===== src/rtl/vga_timing_pkg.sv =====
// Default 640x480@60 timing constants shared by the VGA sync generator.
package vga_timing_pkg;

    localparam int VGA_H_VISIBLE = 640;
    localparam int VGA_H_FRONT   = 16;
    localparam int VGA_H_SYNC    = 96;
    localparam int VGA_H_BACK    = 48;
    localparam int VGA_H_TOTAL   = VGA_H_VISIBLE + VGA_H_FRONT + VGA_H_SYNC + VGA_H_BACK;

    localparam int VGA_V_VISIBLE = 480;
    localparam int VGA_V_FRONT   = 10;
    localparam int VGA_V_SYNC    = 2;
    localparam int VGA_V_BACK    = 33;
    localparam int VGA_V_TOTAL   = VGA_V_VISIBLE + VGA_V_FRONT + VGA_V_SYNC + VGA_V_BACK;

    // Sync active levels: 0 means the pulse is driven low.
    localparam bit VGA_H_POL = 1'b0;
    localparam bit VGA_V_POL = 1'b0;

    // Wide enough for H_TOTAL-1 (799) and V_TOTAL-1 (524).
    localparam int VGA_CNT_W = 10;

endpackage


===== src/rtl/vga_axis_counter.sv =====
// One timing axis (horizontal or vertical): a wrapping counter plus
// visible/sync region flags that track the counter value exactly.
module vga_axis_counter
    import vga_timing_pkg::*;
#(
    parameter int VISIBLE = VGA_H_VISIBLE,
    parameter int FRONT   = VGA_H_FRONT,
    parameter int SYNC    = VGA_H_SYNC,
    parameter int BACK    = VGA_H_BACK,
    parameter int W       = VGA_CNT_W
) (
    input  logic         clk,
    input  logic         rst,
    input  logic         inc,
    output logic [W-1:0] cnt,
    output logic         wrap,
    output logic         in_sync,
    output logic         in_visible
);

    localparam int TOTAL = VISIBLE + FRONT + SYNC + BACK;

    // Region edges, expressed as the count value just before each change.
    localparam logic [W-1:0] LAST     = W'(TOTAL - 1);
    localparam logic [W-1:0] VIS_LAST = W'(VISIBLE - 1);
    localparam logic [W-1:0] SYNC_SET = W'(VISIBLE + FRONT - 1);
    localparam logic [W-1:0] SYNC_CLR = W'(VISIBLE + FRONT + SYNC - 1);

    // Terminal count on an enabled cycle; feeds the next axis and the strobes.
    assign wrap = inc && (cnt == LAST);

    // Advance the count and toggle region flags at their exact boundaries.
    always_ff @(posedge clk) begin
        // NOTE: all state uses non-blocking assignments so every flop samples
        // pre-edge values; blocking here would create order-dependent logic.
        if (rst) begin
            cnt        <= '0;
            in_visible <= 1'b1;
            in_sync    <= 1'b0;
        end else if (inc) begin
            if (cnt == LAST) begin
                cnt        <= '0;
                in_visible <= 1'b1;
                in_sync    <= 1'b0;
            end else begin
                cnt <= cnt + 1'b1;
                if (cnt == VIS_LAST) in_visible <= 1'b0;
                if (cnt == SYNC_SET) in_sync    <= 1'b1;
                if (cnt == SYNC_CLR) in_sync    <= 1'b0;
            end
        end
    end

endmodule


===== src/rtl/vga_sync_gen.sv =====
// VGA sync generator: pixel/line counters advanced by a pixel clock enable,
// with registered sync, visible-area, coordinate and start-strobe outputs.
module vga_sync_gen
    import vga_timing_pkg::*;
#(
    parameter int H_VISIBLE = VGA_H_VISIBLE,
    parameter int H_FRONT   = VGA_H_FRONT,
    parameter int H_SYNC    = VGA_H_SYNC,
    parameter int H_BACK    = VGA_H_BACK,
    parameter int V_VISIBLE = VGA_V_VISIBLE,
    parameter int V_FRONT   = VGA_V_FRONT,
    parameter int V_SYNC    = VGA_V_SYNC,
    parameter int V_BACK    = VGA_V_BACK,
    parameter bit H_POL     = VGA_H_POL,
    parameter bit V_POL     = VGA_V_POL,
    parameter int CNT_W     = VGA_CNT_W
) (
    input  logic             clk,
    input  logic             rst,
    input  logic             pix_en,
    output logic             hsync,
    output logic             vsync,
    output logic             video_on,
    output logic [CNT_W-1:0] x,
    output logic [CNT_W-1:0] y,
    output logic             line_start,
    output logic             frame_start
);

    logic [CNT_W-1:0] h_cnt;
    logic [CNT_W-1:0] v_cnt;
    logic             h_wrap;
    logic             v_wrap;
    logic             v_inc;
    logic             h_in_sync;
    logic             v_in_sync;
    logic             h_in_vis;
    logic             v_in_vis;
    logic             line_pend;
    logic             frame_pend;

    // Lines advance only on the pixel that ends the previous line.
    assign v_inc = pix_en && h_wrap;

    vga_axis_counter #(
        .VISIBLE (H_VISIBLE),
        .FRONT   (H_FRONT),
        .SYNC    (H_SYNC),
        .BACK    (H_BACK),
        .W       (CNT_W)
    ) u_h_axis (
        .clk        (clk),
        .rst        (rst),
        .inc        (pix_en),
        .cnt        (h_cnt),
        .wrap       (h_wrap),
        .in_sync    (h_in_sync),
        .in_visible (h_in_vis)
    );

    vga_axis_counter #(
        .VISIBLE (V_VISIBLE),
        .FRONT   (V_FRONT),
        .SYNC    (V_SYNC),
        .BACK    (V_BACK),
        .W       (CNT_W)
    ) u_v_axis (
        .clk        (clk),
        .rst        (rst),
        .inc        (v_inc),
        .cnt        (v_cnt),
        .wrap       (v_wrap),
        .in_sync    (v_in_sync),
        .in_visible (v_in_vis)
    );

    // Register the decode of the current counters every clk. A wrap is held
    // in *_pend for one clk so the strobe lands on the first output cycle
    // that shows the new (0) count, and lasts exactly one clk.
    always_ff @(posedge clk) begin
        if (rst) begin
            hsync       <= ~H_POL;
            vsync       <= ~V_POL;
            video_on    <= 1'b0;
            x           <= '0;
            y           <= '0;
            line_pend   <= 1'b0;
            frame_pend  <= 1'b0;
            line_start  <= 1'b0;
            frame_start <= 1'b0;
        end else begin
            hsync       <= h_in_sync ? H_POL : ~H_POL;
            vsync       <= v_in_sync ? V_POL : ~V_POL;
            video_on    <= h_in_vis && v_in_vis;
            x           <= h_cnt;
            y           <= v_cnt;
            line_pend   <= h_wrap;
            frame_pend  <= v_wrap;
            line_start  <= line_pend;
            frame_start <= frame_pend;
        end
    end

endmodule

===== config.mk =====
export PLATFORM = asap7
export DESIGN_NAME = vga_sync_gen
export DESIGN_NICKNAME = d
export VERILOG_FILES = /design/src/rtl/vga_timing_pkg.sv /design/src/rtl/vga_axis_counter.sv /design/src/rtl/vga_sync_gen.sv
export SDC_FILE = /design/constraint.sdc
export NUM_CORES = 1
export LEC_CHECK = 0
export BUFFER_PORTS_ARGS = -buffer_cell BUFx2_ASAP7_75t_R
export CAP_MARGIN = 25
export CELL_PAD_IN_SITES_DETAIL_PLACEMENT = 1
export CELL_PAD_IN_SITES_GLOBAL_PLACEMENT = 2
export CORE_ASPECT_RATIO = 0.8
export CORE_MARGIN = 2.5
export CORE_UTILIZATION = 23
export CORNER = TC
export DETAILED_ROUTE_END_ITERATION = 8
export PLACE_DENSITY_LB_ADDON = 0.1
export SLEW_MARGIN = 10
export SYNTH_ARGS = -nofsm -noshare
export SYNTH_HDL_FRONTEND = slang
export SYNTH_HIERARCHICAL = 1
export SYNTH_MINIMUM_KEEP_SIZE = 0
export SYNTH_SLANG_ARGS = --single-unit

===== constraint.sdc =====
# times in ps, capacitances in fF
create_clock -name clk -period 370 [get_ports clk]
set_input_delay 37 -clock clk [delete_from_list [all_inputs] [get_ports clk]]
set_output_delay 37 -clock clk [all_outputs]
set_load 10 [all_outputs]

===== asap7_excerpts/config.mk =====
# From asap7/config.mk (excerpt)
# The design's config.mk overrides what is set with ?=.
export DONT_USE_CELLS          = *x1p*_ASAP7* *xp*_ASAP7*
export DONT_USE_CELLS          += SDF* ICG*
export IO_PLACER_H             ?= M4
export IO_PLACER_V             ?= M5
export MIN_ROUTING_LAYER       ?= M2
export MIN_CLK_ROUTING_LAYER   ?= M4
export MAX_ROUTING_LAYER       ?= M7

===== asap7_excerpts/tech.lef =====
# From asap7/lef/asap7_tech_1x_201209.lef (excerpt)
LAYER M2
  TYPE ROUTING ;
  DIRECTION HORIZONTAL ;
  WIDTH 0.018 ;
  PITCH 0.045 0.036 ;
END M2
LAYER M3
  TYPE ROUTING ;
  DIRECTION VERTICAL ;
  PITCH 0.036 ;
  WIDTH 0.018 ;
END M3
LAYER M4
  TYPE ROUTING ;
  DIRECTION HORIZONTAL ;
  PITCH 0.048 ;
  WIDTH 0.024 ;
END M4
LAYER M5
  TYPE ROUTING ;
  DIRECTION VERTICAL ;
  PITCH 0.048 ;
  WIDTH 0.024 ;
END M5
LAYER M6
  TYPE ROUTING ;
  DIRECTION HORIZONTAL ;
  PITCH 0.064 ;
  WIDTH 0.032 ;
END M6
LAYER M7
  TYPE ROUTING ;
  DIRECTION VERTICAL ;
  PITCH 0.064 ;
  WIDTH 0.032 ;
  TYPE ROUTING ;
  DIRECTION VERTICAL ;
END M7
# From asap7/lef/asap7sc7p5t_28_R_1x_220121a.lef (excerpt)
SITE asap7sc7p5t
  CLASS CORE ;
  SIZE 0.054 BY 0.270 ;
END asap7sc7p5t

===== asap7_excerpts/setRC.tcl =====
# From asap7/setRC.tcl (excerpt)
# Resistance in kohm and capacitance in fF, per um of wire. Final timing uses extracted values instead.
set_layer_rc -layer M2 -resistance 4.62311E-02 -capacitance 1.84542E-01
set_layer_rc -layer M3 -resistance 3.63251E-02 -capacitance 1.53955E-01
set_layer_rc -layer M4 -resistance 2.03083E-02 -capacitance 1.89434E-01
set_layer_rc -layer M5 -resistance 1.93005E-02 -capacitance 1.71593E-01
set_layer_rc -layer M6 -resistance 1.18619E-02 -capacitance 1.76146E-01
set_layer_rc -layer M7 -resistance 1.25311E-02 -capacitance 1.47030E-01
set_wire_rc -signal -resistance 3.23151E-02 -capacitance 1.73323E-01
set_wire_rc -clock -resistance 5.13971E-02 -capacitance 1.44549E-01

===== asap7_excerpts/cells.lib =====
/* Parts of the Liberty data used for synthesis and timing (excerpt, values as in the source). It
   holds, for a selection of cell families, the type with the most total area after synthesis of run
   1. It also covers part of the worst setup path after layout of run 1. Delay tables are given for
   some arcs of that path. Further tables are examples, with their first few index points only.
   Units and nominal conditions, the same in each file, are given once. Other cells, attributes and
   tables are omitted. */
/* asap7/lib/NLDM/asap7sc7p5t_INVBUF_RVT_TT_nldm_220122.lib.gz */
library (asap7sc7p5t_INVBUF_RVT_TT_nldm_211120) {
  delay_model : table_lookup;
  capacitive_load_unit (1,ff);
  leakage_power_unit : "1pW";
  time_unit : "1ps";
  voltage_unit : "1V";
  nom_temperature : 25;
  nom_voltage : 0.7;
  operating_conditions (PVT_0P7V_25C) {
    process : 1;
    temperature : 25;
    voltage : 0.7;
  }
  cell (INVx1_ASAP7_75t_R) {
    area : 0.04374;
    leakage_power () {
      value : 51.1588;
    }
    pin (Y) {
      direction : output;
      function : "!A";
    }
    pin (A) {
      direction : input;
      capacitance : 0.619928;
    }
  }
}
/* asap7/lib/NLDM/asap7sc7p5t_SEQ_RVT_TT_nldm_220123.lib */
library (asap7sc7p5t_SEQ_RVT_TT_nldm_220123) {
  lu_table_template (delay_template_7x7) {
    variable_1 : input_net_transition;
    variable_2 : total_output_net_capacitance;
  }
  power_lut_template (passive_power_template_7x1) {
    variable_1 : input_transition_time;
  }
  cell (DFFHQNx1_ASAP7_75t_R) {
    area : 0.2916;
    leakage_power () {
      value : 229.737;
    }
    pin (QN) {
      direction : output;
      function : "IQN";
      timing () {
        related_pin : "CLK";
        timing_sense : non_unate;
        timing_type : rising_edge;
        cell_fall (delay_template_7x7) {
          index_1 ("5, 10, 20, 40, 80, 160, 320");
          index_2 ("0.72, 1.44, 2.88, 5.76, 11.52, 23.04, 46.08");
          values ( \
            "45.3965, 50.6291, 58.9449, 71.3712, 92.0028, 130.155, 205.035", \
            "47.1353, 52.3665, 60.6831, 73.1098, 93.7363, 131.906, 206.78", \
            "50.4067, 55.6394, 63.9543, 76.3841, 97.0178, 135.181, 210.049", \
            "56.0443, 61.2689, 69.5821, 82.014, 102.663, 140.816, 215.688", \
            "63.7522, 69.0054, 77.3232, 89.7627, 110.403, 148.556, 223.446", \
            "74.2208, 79.4393, 87.7537, 100.194, 120.85, 159.017, 233.905", \
            "88.24, 93.4425, 101.744, 114.199, 134.848, 173.039, 247.907" \
          );
        }
      }
    }
    pin (CLK) {
      direction : input;
      capacitance : 0.474736;
      internal_power () {
        when : "(!D * !QN)";
        fall_power (passive_power_template_7x1) {
          index_1 ("5, 10");
          values ( \
            "0.573837, 0.570405" \
          );
        }
      }
    }
    pin (D) {
      direction : input;
      capacitance : 0.558822;
    }
    ff (IQN,IQNN) {
      clocked_on : "CLK";
      next_state : "!D";
    }
  }
}
/* asap7/lib/NLDM/asap7sc7p5t_SIMPLE_RVT_TT_nldm_211120.lib.gz */
library (asap7sc7p5t_SIMPLE_RVT_TT_nldm_211120) {
  lu_table_template (delay_template_7x7_x1) {
    variable_1 : input_net_transition;
    variable_2 : total_output_net_capacitance;
  }
  cell (AND2x4_ASAP7_75t_R) {
    area : 0.1458;
    leakage_power () {
      value : 299.573;
    }
    pin (Y) {
      direction : output;
      function : "(A * B)";
    }
    pin (A) {
      direction : input;
      capacitance : 1.02282;
    }
    pin (B) {
      direction : input;
      capacitance : 0.986417;
    }
  }
  cell (OR3x1_ASAP7_75t_R) {
    area : 0.08748;
    leakage_power () {
      value : 98.7865;
    }
    pin (Y) {
      direction : output;
      function : "(A) + (B) + (C)";
    }
    pin (A) {
      direction : input;
      capacitance : 0.591509;
    }
    pin (B) {
      direction : input;
      capacitance : 0.553062;
    }
    pin (C) {
      direction : input;
      capacitance : 0.553348;
    }
  }
  cell (OR4x1_ASAP7_75t_R) {
    area : 0.10206;
    pin (Y) {
      direction : output;
      function : "(A) + (B) + (C) + (D)";
      timing () {
        related_pin : "D";
        timing_sense : positive_unate;
        timing_type : combinational;
        cell_fall (delay_template_7x7_x1) {
          index_1 ("5, 10, 20, 40, 80, 160, 320");
          index_2 ("0.72, 1.44, 2.88, 5.76, 11.52, 23.04, 46.08");
          values ( \
            "36.674, 40.7448, 47.3437, 58.3922, 78.1093, 115.792, 190.54", \
            "37.6846, 41.7428, 48.3407, 59.393, 79.099, 116.809, 191.546", \
            "39.549, 43.6281, 50.2253, 61.2706, 80.98, 118.685, 193.412", \
            "42.9612, 47.0284, 53.5922, 64.6341, 84.3385, 122.039, 196.768", \
            "47.8582, 52.0525, 58.8766, 70.0989, 89.9795, 127.712, 202.461", \
            "54.7942, 59.236, 66.3184, 77.8726, 98.0583, 136.125, 210.858", \
            "65.7483, 70.5089, 78.165, 90.1969, 110.737, 148.931, 224.166" \
          );
        }
      }
    }
    pin (A) {
      direction : input;
      capacitance : 0.596175;
    }
    pin (B) {
      direction : input;
      capacitance : 0.551855;
    }
    pin (C) {
      direction : input;
      capacitance : 0.547777;
    }
    pin (D) {
      direction : input;
      capacitance : 0.567232;
    }
  }
  cell (XNOR2x2_ASAP7_75t_R) {
    area : 0.16038;
    leakage_power () {
      value : 236.537;
    }
    pin (Y) {
      direction : output;
      function : "(A * B) + (!A * !B)";
    }
    pin (A) {
      direction : input;
      capacitance : 0.972655;
    }
    pin (B) {
      direction : input;
      capacitance : 0.940348;
    }
  }
}

## Use of the excerpt's cells after synthesis of run 1

Instances and area:

| cell type | count | total area (um^2) |
|---|---|---|
| DFFHQNx1 | 51 | 14.872 |
| AND2x4 | 18 | 2.624 |
| INVx1 | 53 | 2.318 |
| OR3x1 | 12 | 1.050 |
| XNOR2x2 | 6 | 0.962 |
| OR4x1 | 9 | 0.919 |
| types not in the excerpt (21) | 74 | 8.121 |
| all cells | 223 | 30.866 |

## Worst setup path after layout of run 1, arc by arc

Loads are pin plus wire capacitance. Wire resistance can move a delay away from a plain table lookup.

| launch | value |
|---|---|
| path kind | register -> register |
| clock arrival at the launching flip-flop | 58.6 ps |

Arc by arc:

| cell type | arc | edge in and out | input wire delay (ps) | input slew (ps) | fanout | load capacitance (fF) | arc delay (ps) |
|---|---|---|---|---|---|---|---|
| DFFHQNx1 | CLK -> QN | rise -> fall | 0.0 | 30.3 | 3 | 2.49 | 64.5 |
| OR2x2 | B -> Y | fall -> fall | 0.1 | 32.8 | 3 | 1.97 | 32.3 |
| OR5x1 | E -> Y | fall -> fall | 0.1 | 13.6 | 2 | 1.83 | 53.6 |
| NOR2x1 | A -> Y | fall -> rise | 0.2 | 25.1 | 3 | 2.30 | 21.2 |
| AND2x2 | B -> Y | rise -> rise | 0.2 | 27.6 | 3 | 2.48 | 28.5 |
| INVx1 | A -> Y | rise -> fall | 0.4 | 16.8 | 2 | 1.25 | 11.5 |
| BUFx3 | A -> Y | fall -> fall | 0.1 | 12.7 | 5 | 3.67 | 22.5 |
| OR3x1 | A -> Y | fall -> fall | 0.2 | 13.3 | 2 | 2.00 | 33.5 |
| OR4x1 | D -> Y | fall -> fall | 0.2 | 21.8 | 1 | 0.58 | 39.0 |
| OA211x2 | B -> Y | fall -> fall | 0.0 | 13.5 | 1 | 0.61 | 35.7 |

| end of the path | value |
|---|---|
| data arrival time | 402.6 ps |
| required time | 425.3 ps |
| path slack | 22.7 ps |

==> impl_metrics.toml, run 1 <==
[global_route]
gr-usage-m4_pct = 1.23
m3_usage_pct = 3.93
grt_max_degree = 26
grt_pass1_vias = 1643
m2_usage_pct = 6.56
grt.busiest_layer = "M2"
track_usage_pct = 2.56
overflow = 0
grt_pass1_wl_um = 890

[drt]
avgViaCountPerCell = 4.96
drc = 0
dr.pass1.iters = 2
drt_iter0_drc = 29
ant_nets = 0
wl_per_cell_um = 1.71
wl_um = 569
vias = 1652

[synthesis]
synthFlopType = "DFFHQNx1"
async_flop_share_pct = 0
yosysTopAreaCellShare_pct = 48.2
yosysWarnings = 34
synthesis.nets = 226
ys_seq_elements = 51
syn_area_per_cell_um2 = 0.138
synth_cell_types = 27
ys_top_cells_by_area = "DFFHQNx1 (48%), AND2x4 (8.5%), INVx1 (7.5%)"
synth_top_area_cell = "DFFHQNx1"
yosysSeqAreaShare_pct = 48.2
synth_area_um2 = 30.9
synthCells = 223

[layout]
fin_nets = 261
fill_cells = 672
area_growth_syn_to_layout_pct = 17.1
drive_above_1_share_pct = 37.1
regArea_um2 = 14.9
insertedDiodeCount = 0
design_area_um2 = 36.1
fin_cells = 333
multiInputGateArea_um2 = 12.6

[worst_setup_path]
crit_type = "reg -> reg"
startpoint_type = "flip-flop"
crit_start = "u_h_axis/cnt[2]"
path_max_fanout = 5
cp.required_ps = 425
critPathCaptureType = "flip-flop"
rr_startpoint = "u_h_axis/cnt[2]"
worst_ep_arrival_time_ps = 403
reg2reg_to = "u_v_axis/in_sync"
cp-endpoint = "u_v_axis/in_sync"
rrSetupSlack_ps = 23
rr_worst_depth = 9

[placed_design]
dp_slack_ps = 26.0
globalplace.congestion = 0.496
dp.cells = 325
hpwl_um = 437
numPortBuffers = 27
placed_area_um2 = 34.6

[floorplan]
dieWidth_um = 18.0
io-pin-count = 28
core_um2 = 129
initial_core_util_pct = 23.9
chipHeight_um = 15.4
dieArea_um2 = 276
fp-row-count = 37

[sta]
setup_violations = 0
final_hold_viol_count = 0
fmax_mhz = 2880
slew_headroom_pct = 76.3
finalMaxSlewViolations = 0
period_share_pct = 93.9
min_period_ps = 347
rsz0062_at_grt = "no"
tightest_slew_ps = 76.0
setup_slack_ps = 22.7
skew_ps = 4.45
fin_tns_setup_ps = 0

[cts]
cts_setup_buffers = 0
cts_tree = "done"
hold_buffers = 0
root_buffer = "BUFx4"
cts.path.max_buffers = 2
cts.sinks = 51
ctsResizeCount = 0
cts_buffers = 5
clk_pin_slew_ps = 30
worstSkewPairLatency_ps = 59
htreeDepth = 2

[power_and_ir_drop]
peakVddDrop_v = 0.00227
internal_power_mw = 0.256
power.density_nw_per_um2 = 8850
leakage_nw = 36.5
switching_power_mw = 0.0637
seqPwrFrac_pct = 51.3
switching_share_pct = 19.9
p_comb_share_pct = 3.5
fin_total_pwr_mw = 0.320
pwr-share-clk_pct = 45.2

[run]
cap_violations = 0

[min_path]
hp-class = "in -> reg"

[outcome]
status = "complete, no violations"
[flip-flops by register name, indices dropped and copies added (netlist names), 10 cells and up]
register and count:
x 10, y 10, u_h_axis/cnt 10, u_v_axis/cnt 10
[per-layer routing]
layer / wire, um / vias to the layer above
M5: 15 / 0
M7: 0 / -
M3: 212 / 43
M2: 302 / 838
M6: 0 / 0
M4: 40 / 13
M1: - / 758
[layout by cell type, fill, tap and decap left out, drive strengths merged]
| master | netlist | layout |
|---|---|---|
| OA211 | 2 | 2 |
| OR3 | 12 | 12 |
| NOR3 | 1 | 1 |
| OAI21 | 8 | 8 |
| OA21 | 4 | 4 |
| XNOR2 | 7 | 7 |
| AND2 | 32 | 32 |
| AND5 | 1 | 1 |
| DFFHQN | 51 | 51 |
| OR5 | 4 | 4 |
| BUF | 5 | 41 |
| AOI21 | 1 | 1 |
| AND4 | 2 | 2 |
| NAND2 | 8 | 8 |
| AND3 | 13 | 13 |
| AO21 | 1 | 1 |
| OR4 | 9 | 9 |
| OR2 | 3 | 3 |
| INV | 54 | 54 |
| NOR2 | 5 | 5 |
[area by class of cell]
class | count | share of cell area (%)
inverter | 54 | 6.70
sequential | 51 | 41.1
clock buffer | 8 | 4.40
timing repair buffer | 33 | 6.90
multi-input combinational | 113 | 34.9
tap | 74 | 5.97
[power by group through the flow]
stage | registers, mW | logic, mW | clock network [mW]
6_report | 0.164 | 0.0112 | 0.145
3_5_place_dp | 0.171 | 0.0115 | 0
2_1_floorplan | 0.171 | 0.0103 | 0
5_1_grt | 0.164 | 0.0120 | 0.151
3_3_place_gp | 0.171 | 0.0116 | 0
4_1_cts | 0.164 | 0.0116 | 0.148
[kinds of logic (layout without fill, tap and decap cells)]
logic type / after synthesis / after routing / share of synthesized area [%]
AO/OA/AOI/OAI: 16 / 16 / 5.76
XOR/XNOR: 7 / 7 / 3.68
buffers and inverters: 59 / 95 / 11.0
flip-flops: 51 / 51 / 48.2
AND/OR/NAND/NOR: 90 / 90 / 31.4
[cell usage after synthesis (all sizes together) (5+ instances only)]
master / n
OR3: 12
OAI21: 8
INV: 54
BUF: 5
AND3: 13
NAND2: 8
NOR2: 5
DFFHQN: 51
XNOR2: 7
OR4: 9
AND2: 32
[metrics by stage]
| step | util [%] | hold slack (ps) |
|---|---|---|
| final | 28.0 | 3.61 |
| after global routing | 28.0 | 2.22 |
| after CTS | 28.0 | 3.22 |
| after detailed placement | 26.8 | 49.5 |
| after global placement | 26.8 | 49.4 |
| after floorplan | - | 32.5 |
[how the worst min path moves through the flow]
stage	from	endpoint	slack [ps]	depth (start not counted)
3_3_place_gp	frame_pend	frame_start	49	1
3_5_place_dp	frame_pend	frame_start	49	1
2_1_floorplan	rst	frame_start	32	1
6_report	rst	frame_start	4	2
4_1_cts	rst	frame_start	3	2
5_1_grt	rst	frame_start	2	2
[worst max-delay path, stage by stage (launching register included)]
cell and delay (ps):
DFFHQNx1 65, OR2x2 32, OR5x1 54, NOR2x1 21, AND2x2 28, INVx1 12
BUFx3 22, OR3x1 34, OR4x1 39, OA211x2 36
No activity file was read; power rests on OpenSTA's default activity.
==> run 2: changes to the inputs <==
Settings changed: PLACE_DENSITY set to 0.56, PLACE_DENSITY_LB_ADDON 0.1 to unset, RECOVER_POWER set to 25.
==> run 2 against run 1 <==
Die area stayed put. Final area down 2.4%. Count of clock-buffer cells in the layout down 1. Setup slack gained 2.3 ps. Worst hold slack got worse by 0.18 ps. Sequential share of layout area up 1.0 points. Global-route usage hardly changed. Sequential power hardly changed. Sequential cell count unchanged. Critical path depth did not move. Clock power down 34%. Largest cell class unchanged. Highest routed layer unchanged.
==> impl_metrics.toml, run 2 (synthesis results as in run 1) <==
[cts]
htreeDepth = 2
cts_buffers = 5
root_buffer = "BUFx4"
cts.path.max_buffers = 2
cts_tree = "done"
ctsResizeCount = 0
cts.sinks = 51
worstSkewPairLatency_ps = 60
hold_buffers = 0
cts_setup_buffers = 0
clk_pin_slew_ps = 28

[drt]
avgViaCountPerCell = 5.19
drt_iter0_drc = 25
drc = 0
ant_nets = 0
vias = 1718
dr.pass1.iters = 3
wl_per_cell_um = 1.64
wl_um = 544

[placed_design]
globalplace.congestion = 0.490
hpwl_um = 417
numPortBuffers = 27
dp.cells = 323

[worst_setup_path]
max_stage_delay_ps = 69
cp.required_ps = 427
worst_ep_arrival_time_ps = 402
path_max_fanout = 5
worst-path-stages = 9
slowest_stage = "DFFHQNx1"
rr_worst_depth = 9
critPathTopFamily = "simple AND/OR/NAND/NOR gates"
startpoint_type = "flip-flop"
crit_buf_inv = 3
rrSetupSlack_ps = 25
crit_type = "reg -> reg"
path_cells = "INVx1 -> OR5x1 -> NOR2x1 -> AND2x2 -> INVx1 -> BUFx3 -> OR3x1 -> OR4x1 -> OA211x2"
cpMostUsedCell = "INVx1"
critPathCaptureType = "flip-flop"

[global_route]
m3_usage_pct = 4.17
overflow = 0
grt_max_degree = 26
gr-usage-m4_pct = 1.26
grt.busiest_layer = "M2"
grt_pass1_vias = 1755
m2_usage_pct = 6.04
grt_pass1_wl_um = 890
track_usage_pct = 2.61

[sta]
finalMaxSlewViolations = 0
fmax_mhz = 2900
whs_ps = 3.42
slew_headroom_pct = 76.5
tightest_slew_ps = 75.4
min_period_ps = 345
period_share_pct = 93.2
final_hold_viol_count = 0
rsz0062_at_grt = "no"
setup_violations = 0
skew_ps = 3.29
fin_tns_setup_ps = 0

[power_and_ir_drop]
fin_total_pwr_mw = 0.271
peakVddDrop_v = 0.00147
leakage_nw = 34.8
power.density_nw_per_um2 = 7680

[floorplan]
dieWidth_um = 18.0
fp-row-count = 37
core_um2 = 129
io-pin-count = 28
dieArea_um2 = 276
chipHeight_um = 15.4
initial_core_util_pct = 23.9

[layout]
drive_above_1_share_pct = 36.6
layout_commonest_cell = "INVx1"
fin_nets = 259
final_cell_mix = "INVx1 (53), DFFHQNx1 (51), BUFx2 (28)"
utilization_pct = 27.4
insertedDiodeCount = 0
fin_cells = 331
area_growth_syn_to_layout_pct = 14.3

[run]
cap_violations = 0

[min_path]
hp-class = "in -> reg"
hold_path_depth = 2

[outcome]
status = "complete, no violations"
-- run 2: changes by cell type in the layout (fill, tap and decap cells not counted) --
| cell | change |
|---|---|
| BUFx24 | -2 |
| BUFx4f | +1 |
| BUFx2 | +1 |
| BUFx3 | -3 |
| INVx3 | +1 |
-- run 2: report_power, final --
| group | internal (mW) | total (mW) | leakage [nW] | switching [mW] |
|---|---|---|---|---|
| logic | 0.00356 | 0.0112 | 22.6 | 0.00760 |
| registers | 0.163 | 0.164 | 11.2 | 0.00100 |
| clock network | 0.0420 | 0.0953 | 1.12 | 0.0533 |
| total | 0.209 | 0.271 | 34.8 | 0.0619 |
-- run 2: stage by stage --
stage | area [um^2] | worst slack (ps)
2_1_floorplan | 30.9 | 23.2
3_5_place_dp | 34.4 | 24.7
3_3_place_gp | 34.4 | 28.9
6_report | 35.3 | 25.1
5_1_grt | 35.3 | 13.1
4_1_cts | 35.3 | 24.1
-- run 2: final timing paths --
check	from	end
max	u_h_axis/cnt[6]	u_v_axis/in_sync
min	rst	frame_start
max reg2reg	u_h_axis/cnt[6]	u_v_axis/in_sync
min reg2reg	frame_pend	frame_start
-- run 2: final cells by class --
class	instances	area, um^2
fillers	657	93.7
flip-flops and latches	51	14.9
multi-input cells	113	12.6
inverters	54	2.42
repair buffers	31	2.30
well taps	74	2.16
clock buffers	7	0.831
clock inverters	1	0.0729
-- run 2: layer usage --
metal  vias up  wire length [um]
M1         755                 -
M2         890               266
M3          53               215
M4          20                36
M5           0                26
M6           0                 0
M7           -                 0
==> run 3: changes to the inputs <==
--- a/config.mk
+++ b/config.mk
@@ -18,2 +18,4 @@
 export RECOVER_POWER = 25
+export SETUP_SLACK_MARGIN = 50.0
+export SKIP_LAST_GASP = 1
 export SLEW_MARGIN = 10
==> constraint.sdc (replaced) <==
# times in ps, capacitances in fF
create_clock -name clk -period 370 [get_ports clk]
set_input_delay 74 -clock clk [delete_from_list [all_inputs] [get_ports clk]]
set_output_delay 74 -clock clk [all_outputs]
set_load 10 [all_outputs]
==> run 3 against run 2 <==
Setup slack improved by 24 ps. Utilization rose by 0.63 points. Routed wire length fell by 1.7%. Final area rose by 2.3%. Critical endpoint is now u_v_axis/cnt[7]. Largest power group unchanged. Highest routed layer unchanged.
==> impl_metrics.toml, run 3 (synthesis results as in run 1) <==
[worst_setup_path]
critPathTopFamily = "simple AND/OR/NAND/NOR gates"
slowest_stage = "OR5x2"
rr_worst_depth = 8
reg2reg_to = "u_v_axis/cnt[7]"
startpoint_type = "flip-flop"
path_max_fanout = 8
max_stage_delay_ps = 71
crit_start = "u_h_axis/cnt[6]"
rrSetupSlack_ps = 49
crit_buf_inv = 2
worst_ep_arrival_time_ps = 367
rr_startpoint = "u_h_axis/cnt[6]"
path_cells = "INVx2 -> OR5x1 -> NOR2x1 -> AND2x4 -> INVx4 -> OR5x2 -> OAI21x1 -> AND3x2"
cp.required_ps = 416
critPathCaptureType = "flip-flop"
crit_type = "reg -> reg"

[cts]
worstSkewPairLatency_ps = 58
cts_buffers = 5
cts.sinks = 51
cts_tree = "done"
clk_pin_slew_ps = 27
root_buffer = "BUFx4"
cts.path.max_buffers = 2
htreeDepth = 2

[layout]
fill_cells = 676
area_growth_syn_to_layout_pct = 16.9
fin_nets = 269
insertedDiodeCount = 0
final_cell_mix = "INVx1 (51), DFFHQNx1 (51), BUFx2 (28)"
drive_above_1_share_pct = 39.8

[drt]
avgViaCountPerCell = 5.11
drc = 0
wl_per_cell_um = 1.57
wl_um = 535
dr.pass1.iters = 3
drt_iter0_drc = 21
ant_nets = 0
vias = 1739

[min_path]
hp-start = "rst"
hp-class = "in -> reg"
hold_path_depth = 2
min_to = "line_start"

[sta]
fin_tns_setup_ps = 0
skew_ps = 4.04
fmax_mhz = 3120
setup_violations = 0
period_share_pct = 86.7
whs_ps = 37.4
rsz0062_at_grt = "yes"
finalMaxSlewViolations = 0
min_period_ps = 321
slew_headroom_pct = 17.5
final_hold_viol_count = 0
setup_slack_ps = 49.3
tightest_slew_ps = 264

[power_and_ir_drop]
p_comb_share_pct = 4.6
power.density_nw_per_um2 = 7040
internal_power_mw = 0.196
pwr-share-clk_pct = 30.8
leakage_nw = 37.0
switching_power_mw = 0.0583
peakVddDrop_v = 0.00178
seqPwrFrac_pct = 64.7
switching_share_pct = 22.9

[run]
cap_violations = 0

[floorplan]
dieArea_um2 = 276
core_um2 = 129
dieWidth_um = 18.0
initial_core_util_pct = 23.9
chipHeight_um = 15.4
io-pin-count = 28
fp-row-count = 37

[global_route]
grt_pass1_vias = 1802
grt_max_degree = 26
overflow = 0
grt_pass1_wl_um = 872
track_usage_pct = 2.47

[placed_design]
hpwl_um = 406
dp_slack_ps = 4.16
numPortBuffers = 27
globalplace.congestion = 0.492

[outcome]
status = "complete, no violations"
## run 3: cell count changes in the layout (fill, tap and decap cells not counted)
cell,before,now
AND2x2,14,13
OR5x1,4,3
INVx2,0,1
AND2x4,18,19
BUFx4f,1,0
INVx4,0,1
INVx1,53,51
BUFx3,3,14
INVx5,1,0
OR5x2,0,1
BUFx10,1,0
INVx8,0,1
## run 3: metrics by stage
stage	cell area [um^2]	std cells	power, mW	util (%)
3_3_place_gp	34.6	324	0.183	26.8
6_report	36.1	340	0.254	28.0
3_5_place_dp	34.6	324	0.183	26.8
2_1_floorplan	31.0	223	0.182	-
4_1_cts	35.9	337	0.257	27.8
5_1_grt	36.1	340	0.262	28.0
## run 3: per-layer routing
metal,up-vias,part of all wire (%),wire (um),track usage (%)
M1,774,-,-,-
M2,891,48,255,5.73
M3,54,41,221,4.24
M4,20,6.9,37,1.07
M5,0,3.9,21,1.09
M6,0,0,0,0
M7,-,0,0,0
## run 3: repair_timing
action / CTS / global route
pin swaps: 6 / 7
setup buffers: 6 / 3
hold buffers: 0 / 0
endpoints found under the setup margin: 5 / 6
gates resized for setup: 4 / 0
## run 3: worst register-to-register path, stage delays in order, from the launching register on
cell and delay (ps):
DFFHQNx1 69, INVx2 13, OR5x1 55, NOR2x1 20, AND2x4 25, INVx4 7
OR5x2 71, OAI21x1 20, AND3x2 30
## run 3: power by group through the flow
stage	registers [mW]	clock network (mW)	logic [mW]
after floorplan	0.171	0	0.0105
after global placement	0.171	0	0.0120
after detailed placement	0.171	0	0.0119
after CTS	0.164	0.0810	0.0121
after global routing	0.164	0.0855	0.0123
final	0.164	0.0782	0.0116
## run 3: how the worst max path moves through the flow
| stage | endpoint | slack [ps] | depth (start not counted) |
|---|---|---|---|
| after floorplan | u_v_axis/cnt[7] | 35 | 9 |
| after global placement | u_v_axis/cnt[7] | 8 | 9 |
| after detailed placement | u_v_axis/cnt[8] | 4 | 9 |
| after CTS | u_v_axis/cnt[7] | 42 | 8 |
| after global routing | u_v_axis/cnt[7] | 39 | 8 |
| final | u_v_axis/cnt[7] | 49 | 8 |
## run 3: area by class of cell
| cell class | count | area [um^2] | area share, % |
|---|---|---|---|
| clock buffer | 6 | 0.583 | 1.62 |
| clock inverter | 1 | 0.0729 | 0.202 |
| inverter | 54 | 2.52 | 6.99 |
| multi-input combinational | 113 | 12.7 | 35.2 |
| sequential | 51 | 14.9 | 41.2 |
| tap | 74 | 2.16 | 5.98 |
| timing repair buffer | 41 | 3.19 | 8.85 |
